`config.mk`:
```
export PLATFORM = ihp-sg13g2
export DESIGN_NAME = uart_tx_io
export DESIGN_NICKNAME = d
export VERILOG_FILES = /design/src/rtl/uart_tx_io.sv
export SDC_FILE = /design/constraint.sdc
export NUM_CORES = 1
export LEC_CHECK = 0
export BUFFER_PORTS_ARGS = -buffer_cell sg13g2_buf_2
export CORE_UTILIZATION = 55
export CTS_CLUSTER_DIAMETER = 100
export DETAILED_ROUTE_END_ITERATION = 7
export PLACE_DENSITY_LB_ADDON = 0.05
export SLEW_MARGIN = 20
export SYNTH_ARGS = -nofsm -noshare
export SYNTH_HDL_FRONTEND = slang
export SYNTH_SLANG_ARGS = --single-unit
```
`constraint.sdc`:
```
create_clock -name clk_i -period 1.54 [get_ports clk_i]
set_input_delay 0.077 -clock clk_i [delete_from_list [all_inputs] [get_ports clk_i]]
set_output_delay 0.077 -clock clk_i [all_outputs]
set_load 0.01 [all_outputs]
```
`src/rtl/uart_tx_io.sv`:
```
// Memory-mapped UART transmitter: CPU writes bytes into a small FIFO, drained as 8N1 frames on tx_o.
// Optional macro UART_TX_PARITY_EN inserts an even-parity bit between data and stop (8E1).
module uart_tx_io #(
    parameter int CLKS_PER_BIT = 200,
    parameter int FIFO_DEPTH   = 8,
    parameter int FIFO_AW      = 3
) (
    input  logic        clk_i,
    input  logic        rst_n_i,
    input  logic        uartcs_i,
    input  logic        uartwrite_i,
    input  logic        uartread_i,
    input  logic [1:0]  uartaddr_i,
    input  logic [15:0] wdata_i,
    output logic [15:0] rdata_o,
    output logic        tx_o
);

    localparam int                BW        = (CLKS_PER_BIT > 1) ? $clog2(CLKS_PER_BIT) : 1;
    localparam logic [BW-1:0]     BAUD_LAST = BW'(CLKS_PER_BIT - 1);
    localparam logic [FIFO_AW:0]  DEPTH_C   = (FIFO_AW + 1)'(FIFO_DEPTH);

    typedef enum logic [2:0] {
        S_IDLE,
        S_START,
        S_DATA,
`ifdef UART_TX_PARITY_EN
        S_PARITY,
`endif
        S_STOP
    } state_e;

    state_e             state_q, state_d;
    logic [BW-1:0]      baud_q, baud_d;
    logic [2:0]         bit_q, bit_d;
    logic [7:0]         shift_q, shift_d;
    logic               tx_q, tx_d;
    logic [15:0]        rdata_q, rdata_d;
    logic               ovf_q, ovf_d;
    logic [FIFO_AW-1:0] wr_ptr_q, rd_ptr_q;
    logic [FIFO_AW:0]   count_q;
    logic [7:0]         mem [FIFO_DEPTH];
`ifdef UART_TX_PARITY_EN
    logic               par_q, par_d;
`endif

    logic        push_req, push, pop, full, empty, busy, baud_end, status_rd, rd_strobe;
    logic [7:0]  mem_rd;
    logic [15:0] status;
    logic        unused_wdata;

    assign unused_wdata = ^wdata_i[15:8];

    assign full      = (count_q == DEPTH_C);
    assign empty     = (count_q == '0);
    assign busy      = (state_q != S_IDLE) | ~empty;
    assign push_req  = uartcs_i & uartwrite_i & (uartaddr_i == 2'b00);
    // Fullness is judged before any same-cycle pop, so a push into a full FIFO is lost.
    assign push      = push_req & ~full;
    assign mem_rd    = mem[rd_ptr_q];
    assign baud_end  = (baud_q == BAUD_LAST);
    assign rd_strobe = uartcs_i & uartread_i;
    assign status_rd = rd_strobe & (uartaddr_i == 2'b10);
    assign status    = {8'h00, 4'(count_q), ovf_q, empty, full, busy};

    always_comb begin
        state_d = state_q;
        baud_d  = baud_q;
        bit_d   = bit_q;
        shift_d = shift_q;
        pop     = 1'b0;
`ifdef UART_TX_PARITY_EN
        par_d   = par_q;
`endif
        case (state_q)
            S_IDLE: begin
                baud_d = '0;
                if (!empty) begin
                    pop     = 1'b1;
                    shift_d = mem_rd;
                    bit_d   = '0;
                    state_d = S_START;
`ifdef UART_TX_PARITY_EN
                    par_d   = ^mem_rd;
`endif
                end
            end
            S_START: begin
                if (baud_end) begin
                    baud_d  = '0;
                    bit_d   = '0;
                    state_d = S_DATA;
                end else begin
                    baud_d = baud_q + 1'b1;
                end
            end
            S_DATA: begin
                if (baud_end) begin
                    baud_d  = '0;
                    shift_d = {1'b0, shift_q[7:1]};
                    if (bit_q == 3'd7) begin
`ifdef UART_TX_PARITY_EN
                        state_d = S_PARITY;
`else
                        state_d = S_STOP;
`endif
                    end else begin
                        bit_d = bit_q + 3'd1;
                    end
                end else begin
                    baud_d = baud_q + 1'b1;
                end
            end
`ifdef UART_TX_PARITY_EN
            S_PARITY: begin
                if (baud_end) begin
                    baud_d  = '0;
                    state_d = S_STOP;
                end else begin
                    baud_d = baud_q + 1'b1;
                end
            end
`endif
            S_STOP: begin
                if (baud_end) begin
                    baud_d = '0;
                    // Back-to-back frames: the next start bit follows the stop bit directly.
                    if (!empty) begin
                        pop     = 1'b1;
                        shift_d = mem_rd;
                        bit_d   = '0;
                        state_d = S_START;
`ifdef UART_TX_PARITY_EN
                        par_d   = ^mem_rd;
`endif
                    end else begin
                        state_d = S_IDLE;
                    end
                end else begin
                    baud_d = baud_q + 1'b1;
                end
            end
            default: state_d = S_IDLE;
        endcase

        // Line level follows the next state so tx_o is a clean register output.
        case (state_d)
            S_START:  tx_d = 1'b0;
            S_DATA:   tx_d = shift_d[0];
`ifdef UART_TX_PARITY_EN
            S_PARITY: tx_d = par_q;
`endif
            default:  tx_d = 1'b1;
        endcase
    end

    always_comb begin
        rdata_d = rdata_q;
        if (rd_strobe) begin
            rdata_d = (uartaddr_i == 2'b10) ? status : 16'h0000;
        end
        ovf_d = ovf_q;
        if (push_req & full) begin
            ovf_d = 1'b1;
        end else if (status_rd) begin
            ovf_d = 1'b0;
        end
    end

    always_ff @(posedge clk_i) begin
        if (!rst_n_i) begin
            state_q  <= S_IDLE;
            baud_q   <= '0;
            bit_q    <= '0;
            shift_q  <= '0;
            tx_q     <= 1'b1;
            rdata_q  <= '0;
            ovf_q    <= 1'b0;
            wr_ptr_q <= '0;
            rd_ptr_q <= '0;
            count_q  <= '0;
`ifdef UART_TX_PARITY_EN
            par_q    <= 1'b0;
`endif
        end else begin
            state_q <= state_d;
            baud_q  <= baud_d;
            bit_q   <= bit_d;
            shift_q <= shift_d;
            tx_q    <= tx_d;
            rdata_q <= rdata_d;
            ovf_q   <= ovf_d;
`ifdef UART_TX_PARITY_EN
            par_q   <= par_d;
`endif
            if (push) begin
                wr_ptr_q <= wr_ptr_q + 1'b1;
            end
            if (pop) begin
                rd_ptr_q <= rd_ptr_q + 1'b1;
            end
            case ({push, pop})
                2'b10:   count_q <= count_q + 1'b1;
                2'b01:   count_q <= count_q - 1'b1;
                default: count_q <= count_q;
            endcase
        end
    end

    always_ff @(posedge clk_i) begin
        if (push) begin
            mem[wr_ptr_q] <= wdata_i[7:0];
        end
    end

    assign rdata_o = rdata_q;
    assign tx_o    = tx_q;

endmodule

```
---- After elaboration in Yosys (flattened, before gate mapping) ----
Memory sizes are Yosys's and may differ from the RTL's. A register that Yosys moved wholly into a read port is not among the register bits.
Index checks and enable logic that the tools add are counted.
operators by class
  $add $sub $neg .......................... 6
  eq/ne operators ......................... 15
  mux-type cells .......................... 31
  bitwise gates (word level) .............. 9
  reduce and logical (&&, ||, !) cells .... 12
operator list
  operator                                                             number
  8-bit 2-to-1 mux                                                     5
  3-bit 2-to-1 mux                                                     12
  3-bit one-hot mux with 4 select lines                                2
  8-bit one-hot mux with 3 select lines                                1
  8-bit one-hot mux with 2 select lines                                1
  3-bit by 1-bit adder with 3-bit output (second input constant)       3
  3-bit by 2-bit == test with 1-bit output (second input constant)     3
  8-bit by 1-bit adder with 8-bit output (second input constant)       1
  8-bit == test (second input constant)                                1
  2-bit inequality test (second input constant)                        4
  4-bit one-hot mux with 2 select lines                                1
  1-bit 2-to-1 mux                                                     7
  1-bit AND                                                            6
  3-bit by 1-bit == test with 1-bit output (second input constant)     2
  2-bit nonzero test                                                   3
  3-bit nonzero test                                                   2
  5-bit AND reduction                                                  1
  4-bit by 1-bit adder with 4-bit output (second input constant)       1
  2-bit == test (second input constant)                                2
  4-bit == test (second input constant)                                1
  4-bit zero test                                                      1
  1-bit one-hot mux with 2 select lines                                2
  4-bit nonzero test                                                   1
  4-bit by 1-bit subtractor with 4-bit output (second input constant)  1
  other kinds (8)                                                      9
word-level totals
  register bits ........................... 50
  memory bits (writable) .................. 64
  word-level logic and storage cells ...... 85
  memories ................................ 1
memory list
  name  depth  width  read ports  clocked after memory_dff  wr ports  RTL line  source
  mem   8      8      1           1                         1         42        logic [7:0] mem [FIFO_DEPTH];

---- Longest topological paths before layout ----
Gate-level depths: netlist of run 1.
  word-level depth ........................ 6
  gate-level depth with buffers ........... 9

---- Worst setup path after synthesis of run 1 ----
Ideal clock, no wire load.
  path kind ............................... register to register
  start point ............................. reg baud_q[0]
  end point ............................... reg count_q[2]
  data arrival time ....................... 1,240 ps
  path slack .............................. 179 ps
  cell stages (with the launch flop) ...... 9
  buffers on the path ..................... 2
  period minus slack after synthesis ...... 1,361 ps
  cell sequence ........................... dfrbpq_1 -> nand3_1 -> or4_1 -> buf_4 -> o21ai_1 -> buf_8 -> nand3_1 -> a21o_1 -> a21oi_2
between the ends
  cells in the longest elaborated chain, start to end .. 5
RTL lines
  element                                                                             RTL line  source
  start: declaration                                                                  34        logic [BW-1:0] baud_q, baud_d;
  start signal: assignment                                                            187       baud_q <= baud_d;
  8-bit == test (*)                                                                   61        assign baud_end = (baud_q == BAUD_LAST);
  1-bit 2-to-1 mux (*)                                                                125       if (baud_end) begin
  1-bit one-hot mux with 2 select lines (*)                                           75        case (state_q)
  2-bit by 1-bit == test with 1-bit output / 2-bit == test (equally long branches)    202       case ({push, pop})
  4-bit one-hot mux with 2 select lines / 2-bit nonzero test (equally long branches)  n/a
  end signal: assignment                                                              203       2'b10: count_q <= count_q + 1'b1;
  end signal: assignment                                                              204       2'b01: count_q <= count_q - 1'b1;
  end signal: assignment                                                              205       default: count_q <= count_q;
  end: declaration                                                                    41        logic [FIFO_AW:0] count_q;
Mark *: on every way between the ends. The rest lies on a longest branch, timed or not.
A chain may end at the register's enable or synchronous reset.

---- Final worst setup path of run 1 ----
  start point ............................. reg baud_q[0]
  end point ............................... reg count_q[1]
Same word-level chain as after synthesis.

==> results of run 1 <==
-- final cells by class --
cell class | instances | area [um^2]
tie cells | 116 | 842
fillers | 800 | 5910
flip-flops and latches | 108 | 5290
multi-input cells | 259 | 3590
inverters | 10 | 56.2
clock buffers | 17 | 392
repair buffers | 64 | 615
clock inverters | 4 | 21.8
-- worst paths after layout --
check	end	slack [ns]
hold / removal	rdata_o[1]$_SDFFE_PN0P_	0.03
setup / recovery	count_q[1]$_SDFFE_PN0P_	0.14
hold reg to reg	shift_q[5]$_SDFFE_PN0P_	0.29
setup reg to reg	count_q[1]$_SDFFE_PN0P_	0.14
-- flip-flops by register name, summed over array words and instances, names as in the netlist, named ones only --
name	flops
mem	64
rd_ptr_q	3
state_q	2
tx_o	1
bit_q	3
baud_q	8
rdata_o	8
count_q	4
shift_q	8
wr_ptr_q	3
ovf_q	1
-- per-stage QoR --
step,power [mW],cells,utilization
3_5_place_dp,5.48,546,0.611
6_report,6.90,578,0.646
4_1_cts,6.95,576,0.645
2_1_floorplan,5.31,540,-
5_1_grt,7.21,578,0.646
3_3_place_gp,5.45,546,0.611
-- kinds of logic after synthesis --
logic type             after synthesis  share of synthesized area
AO/OA/AOI/OAI                       42                     0.0470
XOR/XNOR                            14                     0.0216
buffers and inverters               57                     0.0549
flip-flops                         108                      0.562
multiplexers                        90                      0.207
other                                2                    0.00154
AND/OR/NAND/NOR                    113                      0.105
-- worst reg2reg max path, delay by kind of cell, from the launching register on --
kind	cells	stage delay, ns
and+or+nand+nor	3	0.46
AOI/OAI and AO/OA	3	0.41
DFF	1	0.22
buffers and inverters	1	0.18
-- what timing repair did --
action | CTS | global route
resized for setup | 0 | 3
hold buffers | 9 | 0
setup endpoints to repair | 0 | 35
endpoints found under the hold margin | 68 | 0
setup buffers | 0 | 2
-- layer usage --
layer | routed length [um] | track usage | up-vias
Metal1 | - | - | 1775
Metal3 | 5940 | 0.104 | 53
Metal4 | 321 | 0 | 0
Metal5 | 0 | 0 | -
Metal2 | 7460 | 0.188 | 1459
-- cell usage in the layout, fill, tap and decap left out, types with 4 or more instances in the layout --
cell type	n
nand3_1	15
mux4_1	16
mux2_1	74
nand4_1	5
nor4_1	4
nor3_1	9
dlygate4sd3_1	9
buf_1	20
o21ai_1	11
xor2_1	5
a21oi_1	6
tielo	8
and2_1	5
nor2_1	37
a22oi_1	19
dfrbpq_1	108
nand2_1	22
buf_8	16
xnor2_1	9
inv_1	13
buf_2	34
tiehi	108
-- power by group --
group	switching [mW]	internal, mW	total [mW]
logic	0.534	0.578	1.11
clock network	0.641	0.791	1.43
registers	0.151	4.21	4.36
==> results.cfg, run 1 <==
[yosys]
ys_ff_latch = 108
avgSynthCellArea_um2 = 22.1
postSynthCellCount = 426
synth-seq-area-share = 0.562
yosys_warnings = 1
synth_cell_type_count = 35
yosys-top-cells-count = dfrbpq_1 (108), mux2_1 (74), nor2_1 (37)
synth_top_cell_area_share = 0.562
ys.flop_type = dfrbpq_1
netlist_area_um2 = 9410
synth.largest_area_cell = dfrbpq_1
synth_area_leaders = dfrbpq_1 (56%), mux2_1 (14%), mux4_1 (6.5%), nor2_1 (2.9%), buf_1 (2.5%)
synth_most_common_cell = dfrbpq_1

[clocking]
clk_path_buf_depth = 2
numCtsBuffers = 17
cts.sinks = 108
htreeDepth = 4
cts.reportedPaths.clkPinSlew_ns = 0.04
clk_latency_ns = 0.33
cts_tree = built
cts-root-buf = buf_4

[outcome]
violations = max-fanout violations
run_status = finished with violations

[power_and_ir_drop]
p_per_area_nw_per_um2 = 639
vdd_drop_max_v = 0.0116
leakagePower_nw = 425

[timing]
final-setup-viol-count = 0
skew_ns = 0.00303
slew_violations = 0
timing.final.crit_period_ns = 1.40
drv_fanout = 1
setup_tns_ns = 0
final-hold-violation-count = 0
finalCritPeriodShare = 0.911
hold_ws_ns = 0.0253
max_slew_margin = 0.837
fmax_mhz = 713
setup_ws_ns = 0.137
worstMarginPinSlew_ns = 0.408

[global_routing]
overflow = 0
grt_pass1_vias = 3419
grt_pass1_wl_mm = 22.3
antenna_found_initial = 0
grt_max_degree = 17
grt_use_total = 0.0707

[final_layout]
nets = 599
drive_above_1_share = 0.104
diodes = 0
syn2layout_area_growth_pct = 14.8
finish.instance_area_um2 = 10800

[critical_path]
path_max_fanout = 8
cp_top_family = simple AND/OR/NAND/NOR gates
arrival_ns = 1.61
crit_type = flip-flop to flip-flop
setup.worst_path.start_class = flip-flop
crit_slowest_cell = or4_1
slowest_delay_ns = 0.25
end_kind = flip-flop
crit_path_start = baud_q[0]$_SDFF_PN0_
path_cells = nand3_1 > or4_1 > o21ai_1 > buf_2 > nand3_1 > a21o_1 > a21oi_2
cp.required_ns = 1.75
cpMostUsedCell = nand3_1
worst-r2r-cell-count = 7
reg2reg_from = baud_q[0]$_SDFF_PN0_
crit_buf_inv = 1
crit_cells = 7

[detailed_routing]
vias = 3287
avgRoutedWirePerCell_um = 23.7
dr.pass1.iters = 4
final_antenna_net_count = 0
vias_per_cell = 5.69
post-route-drc-count = 0
drtIter0Drc = 220
finalWirelength_mm = 13.7

[floorplan]
start_util = 0.563
die_y_um = 166
die_w_um = 166
num_rows = 34
core_area_um2 = 16700
die-area_um2 = 27500
io_pins = 40
nWellTaps = 0

[flow_run]
drv_cap = 0

[place]
place.gp.congestion = 0.499
place_area_um2 = 10200
portBuffers = 23
dp_hpwl_mm = 9.91
preCtsSetupSlack_ns = 0.0780

[hold_path]
hold_path_depth = 4
min-delay-start = uartaddr_i[0]
hold_path.class = input pin to flip-flop
Note: power is estimated with default switching activity, not from simulation.
==> run 2: changes to the inputs <==
--- a/config.mk
+++ b/config.mk
@@ -5,7 +5,8 @@
 export SDC_FILE = /design/constraint.sdc
 export NUM_CORES = 1
 export LEC_CHECK = 0
-export BUFFER_PORTS_ARGS = -buffer_cell sg13g2_buf_2
+export BUFFER_PORTS_ARGS = -buffer_cell sg13g2_buf_4
+export CAP_MARGIN = 0
 export CORE_UTILIZATION = 55
 export CTS_CLUSTER_DIAMETER = 100
 export DETAILED_ROUTE_END_ITERATION = 7
==> constraint.sdc (replaced) <==
create_clock -name clk_i -period 1.54 [get_ports clk_i]
set_input_delay 0.231 -clock clk_i [delete_from_list [all_inputs] [get_ports clk_i]]
set_output_delay 0.231 -clock clk_i [all_outputs]
set_load 0.01 [all_outputs]
==> run 2 against run 1 <==
- the run still ends with max-fanout violations unresolved
- clock skew is 0.0046 ns higher
- cell count decreased by 1.7%
- die area is the same
- register-to-register slack about the same
- cell area is 0.10% lower
- power hardly changed
- sequential cell count unchanged
- via count decreased by 1.2%
- combinational power hardly changed
- sequential share of layout area about the same
- fmax fell by 0.86%
- global-route usage hardly changed
- critical endpoint is now tx_o$_SDFF_PN1_
==> results.cfg, run 2 (synthesized netlist as in run 1, its figures left out) <==
[outcome]
run_status = finished with violations
violations = max-fanout violations

[clocking]
clk_path_buf_depth = 2
cts_tree = built
cts.reportedPaths.clkPinSlew_ns = 0.04
hold_buffers = 0
cts.sinks = 108
cts-root-buf = buf_4
htreeDepth = 4
numCtsBuffers = 17
clk_latency_ns = 0.34

[hold_path]
hold_path_depth = 2
hold_end = state_q[0]$_SDFF_PN0_
hold_path.class = input pin to flip-flop
min-delay-start = rst_n_i

[global_routing]
antenna_found_initial = 0
grt_max_degree = 17
grt_use_total = 0.0704
grt_pass1_vias = 3386
grt_pass1_wl_mm = 22.3
overflow = 0

[timing]
max_slew_margin = 0.844
drv_fanout = 1
setup_tns_ns = 0
worstMarginPinSlew_ns = 0.392
final-setup-viol-count = 0
final-hold-violation-count = 0
fmax_mhz = 707
hold_ws_ns = 0.0797
rsz0062_at_grt = false
finalCritPeriodShare = 0.919
slew_violations = 0
skew_ns = 0.00760
timing.final.crit_period_ns = 1.42

[critical_path]
crit_slowest_cell = or4_1
cp_top_family = simple AND/OR/NAND/NOR gates
arrival_ns = 1.62
crit_buf_inv = 1
cp.required_ns = 1.75
crit_type = flip-flop to flip-flop
rrSetupSlack_ns = 0.12
slowest_delay_ns = 0.25
setup.worst_path.start_class = flip-flop
path_max_fanout = 5
path_cells = or2_2 > or4_1 > buf_1 > nor3_1 > nor2_1 > a221oi_1 > a22oi_1
crit_cells = 7
reg2reg_from = baud_q[4]$_SDFF_PN0_
worst-r2r-cell-count = 7
r2r-end = tx_o$_SDFF_PN1_
end_kind = flip-flop

[detailed_routing]
vias_per_cell = 5.71
vias = 3246
drtIter0Drc = 148
final_antenna_net_count = 0
avgRoutedWirePerCell_um = 24.0
dr.pass1.iters = 4
post-route-drc-count = 0
finalWirelength_mm = 13.6

[final_layout]
nets = 589
layout_common_cells = dfrbpq_1 (108), tiehi (108), mux2_1 (74)
fin_cells = 568
drive_above_1_share = 0.104
diodes = 0
syn2layout_area_growth_pct = 14.7
largest_register_ffs = 64
largest-register = mem

[place]
place.gp.congestion = 0.499
dp_cells = 546
dp_hpwl_mm = 9.88
portBuffers = 23

[floorplan]
core_area_um2 = 16700
num_rows = 34
die-area_um2 = 27500
nWellTaps = 0
die_w_um = 166
io_pins = 40
start_util = 0.563
die_y_um = 166

[flow_run]
drv_cap = 0

[power_and_ir_drop]
vdd_drop_max_v = 0.00552
clkPwrFrac = 0.208
power_frac_seq = 0.631
p_int_mw = 5.59
leakagePower_nw = 426
power.switching_mw = 1.32
p_comb_frac = 0.162
sw_frac_of_total = 0.191
p_per_area_nw_per_um2 = 640
## run 2: cell count changes in the layout (fill, tap and decap cells not counted), sizes merged
cell,previous run,this run
buf,72,71
dlygate4sd3,9,0
## run 2: area by class of cell
class | instances | area [um^2]
tie | 116 | 842
multi-input combinational | 259 | 3590
fill | 800 | 5920
sequential | 108 | 5290
inverter | 10 | 56.2
clock buffer | 17 | 392
clock inverter | 4 | 21.8
timing repair buffer | 54 | 604
## run 2: timing repair
action	in CTS	in global routing
setup endpoints to repair	0	6
endpoints found under the hold margin	0	0
setup buffers	0	1
gates resized for setup	0	1
## run 2: how the worst max path moves through the flow
stage | start | endpoint | slack (ns)
4_1_cts | baud_q[0]$_SDFF_PN0_ | rd_ptr_q[1]$_SDFFE_PN0P_ | 0.12
2_1_floorplan | baud_q[0]$_SDFF_PN0_ | count_q[2]$_SDFFE_PN0P_ | 0.18
6_report | baud_q[4]$_SDFF_PN0_ | tx_o$_SDFF_PN1_ | 0.12
3_5_place_dp | uartcs_i | mem[5][1]$_DFFE_PP_ | 0.03
3_3_place_gp | uartwrite_i | mem[6][2]$_DFFE_PP_ | 0.07
5_1_grt | baud_q[4]$_SDFF_PN0_ | tx_o$_SDFF_PN1_ | 0.02
## run 2: worst reg2reg max path: cells and delay by family, from the launching register on
kind / cells / stage delay, ns
AO/OA/AOI/OAI: 2 / 0.30
flip-flops: 1 / 0.20
buffers and inverters: 1 / 0.13
AND/OR/NAND/NOR: 4 / 0.64
## run 2: per-stage QoR
step | area, um^2 | total power, mW | util | setup slack [ns]
5_1_grt | 10800 | 7.19 | 0.646 | 0.0187
2_1_floorplan | 10200 | 5.31 | - | 0.179
4_1_cts | 10800 | 6.94 | 0.645 | 0.116
6_report | 10800 | 6.91 | 0.646 | 0.125
3_3_place_gp | 10400 | 5.47 | 0.620 | 0.0725
3_5_place_dp | 10400 | 5.50 | 0.620 | 0.0283
## run 2: power by group through the flow
stage | clock, mW | combinational (mW) | sequential [mW]
after floorplan | 0 | 0.987 | 4.32
after CTS | 1.48 | 1.10 | 4.35
final | 1.44 | 1.12 | 4.36
after detailed placement | 0 | 1.10 | 4.40
after global placement | 0 | 1.08 | 4.39
after global routing | 1.58 | 1.24 | 4.38
## run 2: routing by layer
| layer | track usage | wire length [um] | vias to the layer above |
|---|---|---|---|
| Metal5 | 0 | 0 | - |
| Metal4 | 0 | 164 | 0 |
| Metal3 | 0.106 | 5760 | 28 |
| Metal2 | 0.185 | 7680 | 1459 |
| Metal1 | - | - | 1759 |
==> run 3: changes to the inputs <==
--- a/config.mk
+++ b/config.mk
@@ -10,6 +10,7 @@
 export CORE_UTILIZATION = 55
 export CTS_CLUSTER_DIAMETER = 100
 export DETAILED_ROUTE_END_ITERATION = 7
+export GPL_TIMING_DRIVEN = 0
 export PLACE_DENSITY_LB_ADDON = 0.05
 export SLEW_MARGIN = 20
 export SYNTH_ARGS = -nofsm -noshare
==> run 3 against run 2 <==
- the flow still finishes with violations (max-fanout violations)
- global-route usage is essentially flat
- die area is the same
- hold slack gained 0.0090 ns
- first-iteration DRC count grew 5.4%
- cell area grew 2.4%
- critical path depth grew 2
- non-clock buffer count grew 26
- clock skew shrank 0.0028 ns
- clock power is essentially flat
==> results.cfg, run 3 (synthesized netlist as in run 1, its figures left out) <==
[outcome]
run_status = finished with violations
violations = max-fanout violations

[critical_path]
rrSetupSlack_ns = 0.08
setup.worst_path.start_class = flip-flop
cp.required_ns = 1.75
end_kind = flip-flop
reg2reg_from = baud_q[4]$_SDFF_PN0_
worst-r2r-cell-count = 9
crit_type = flip-flop to flip-flop
path_max_fanout = 8
arrival_ns = 1.67
r2r-end = count_q[1]$_SDFFE_PN0P_

[detailed_routing]
vias = 3276
finalWirelength_mm = 14.0
vias_per_cell = 5.52
final_antenna_net_count = 0
avgRoutedWirePerCell_um = 23.5
dr.pass1.iters = 4
post-route-drc-count = 0
drtIter0Drc = 156

[timing]
rsz0062_at_grt = false
max_slew_margin = 0.874
skew_ns = 0.00485
slew_violations = 0
timing.final.crit_period_ns = 1.46
final-setup-viol-count = 0
worstMarginPinSlew_ns = 0.317
final-hold-violation-count = 0
fmax_mhz = 684
finalCritPeriodShare = 0.949
drv_fanout = 1
setup_tns_ns = 0

[floorplan]
core_area_um2 = 16700
die_y_um = 166
num_rows = 34
die-area_um2 = 27500
nWellTaps = 0
io_pins = 40
start_util = 0.563
die_w_um = 166

[hold_path]
hold_path_depth = 2
min-delay-start = rst_n_i
hold_path.class = input pin to flip-flop
hold_end = state_q[0]$_SDFF_PN0_

[clocking]
clk_path_buf_depth = 2
numCtsBuffers = 17
htreeDepth = 4
clk_latency_ns = 0.34
cts.reportedPaths.clkPinSlew_ns = 0.04
cts-root-buf = buf_4
hold_buffers = 0
cts_tree = built
cts.sinks = 108

[global_routing]
grt_use_total = 0.0708
grt_pass1_vias = 3475
grt_pass1_wl_mm = 22.5
overflow = 0
grt_max_degree = 17
antenna_found_initial = 0

[flow_run]
drv_cap = 0

[power_and_ir_drop]
power_frac_seq = 0.611
leakagePower_nw = 416
p_comb_frac = 0.185
p_int_mw = 5.70
p_per_area_nw_per_um2 = 638
clkPwrFrac = 0.203
power.switching_mw = 1.35
vdd_drop_max_v = 0.00693
sw_frac_of_total = 0.192

[place]
dp_hpwl_mm = 10.0
place.gp.congestion = 0.495
place_area_um2 = 10500
portBuffers = 14

[final_layout]
layout_commonest_cell = tiehi
largest_register_ffs = 64
syn2layout_area_growth_pct = 17.5
finish.instance_area_um2 = 11100
drive_above_1_share = 0.116
largest-register = mem
diodes = 0
layout_common_cells = tiehi (108), dfrbpq_1 (102), mux2_1 (74)
nets = 615
[run 3: layout make-up]
class / instances / area (um^2)
timing repair buffer: 35 / 376
fill: 786 / 5660
clock inverter: 4 / 21.8
tie: 116 / 842
multi-input combinational: 259 / 3600
sequential: 108 / 5300
clock buffer: 17 / 392
buffer: 45 / 463
inverter: 10 / 56.2
[run 3: what timing repair did]
item | in CTS | in global routing
setup buffers | 3 | 7
endpoints found under the setup margin | 15 | 23
resized for setup | 3 | 15
pin swaps | 1 | 6
[run 3: worst max path at each step]
stage | start | end | slack [ns] | cells past startpoint
after global placement | uartwrite_i | mem[7][2]$_DFFE_PP_ | -0.02 | 9
after CTS | baud_q[0]$_SDFF_PN0_ | count_q[1]$_SDFFE_PN0P_ | 0.003 | 9
final | baud_q[4]$_SDFF_PN0_ | count_q[1]$_SDFFE_PN0P_ | 0.08 | 9
after detailed placement | baud_q[0]$_SDFF_PN0_ | flip-flop | -0.21 | 9
after global routing | baud_q[4]$_SDFF_PN0_ | rd_ptr_q[2]$_SDFFE_PN0P_ | 0.002 | 9
after floorplan | baud_q[0]$_SDFF_PN0_ | count_q[2]$_SDFFE_PN0P_ | 0.18 | 8
[run 3: per-layer routing]
layer,global-route usage,vias to the layer above,wire length [um]
Metal1,-,1815,-
Metal2,0.183,1433,7950
Metal3,0.109,28,5940
Metal5,0,-,0
Metal4,0,0,104
[run 3: critical path: stages (launching register included)]
cell      delay, ns
dfrbpq_2       0.19
or2_2          0.15
or4_1          0.22
buf_8          0.09
o21ai_1        0.18
buf_8          0.13
buf_8          0.08
nand3_1        0.09
a21o_1         0.15
a21oi_2        0.06
[run 3: per-stage QoR]
| stage | power, mW | hold slack, ns | cells | setup slack [ns] | util |
|---|---|---|---|---|---|
| floorplan | 5.31 | 0.260 | 540 | 0.179 | - |
| global placement | 5.55 | 0.273 | 554 | -0.0202 | 0.625 |
| detailed placement | 5.60 | 0.280 | 565 | -0.214 | 0.629 |
| CTS | 7.06 | 0.0725 | 588 | 0.00315 | 0.655 |
| global route | 7.35 | 0.0690 | 594 | 0.00152 | 0.661 |
| finish | 7.06 | 0.0887 | 594 | 0.0779 | 0.661 |
[run 3: power groups by stage]
stage | Sequential (mW) | Combinational, mW | Clock [mW]
finish | 4.31 | 1.31 | 1.43
global route | 4.33 | 1.45 | 1.57
CTS | 4.31 | 1.27 | 1.48
detailed placement | 4.35 | 1.25 | 0
global placement | 4.34 | 1.21 | 0
floorplan | 4.32 | 0.987 | 0
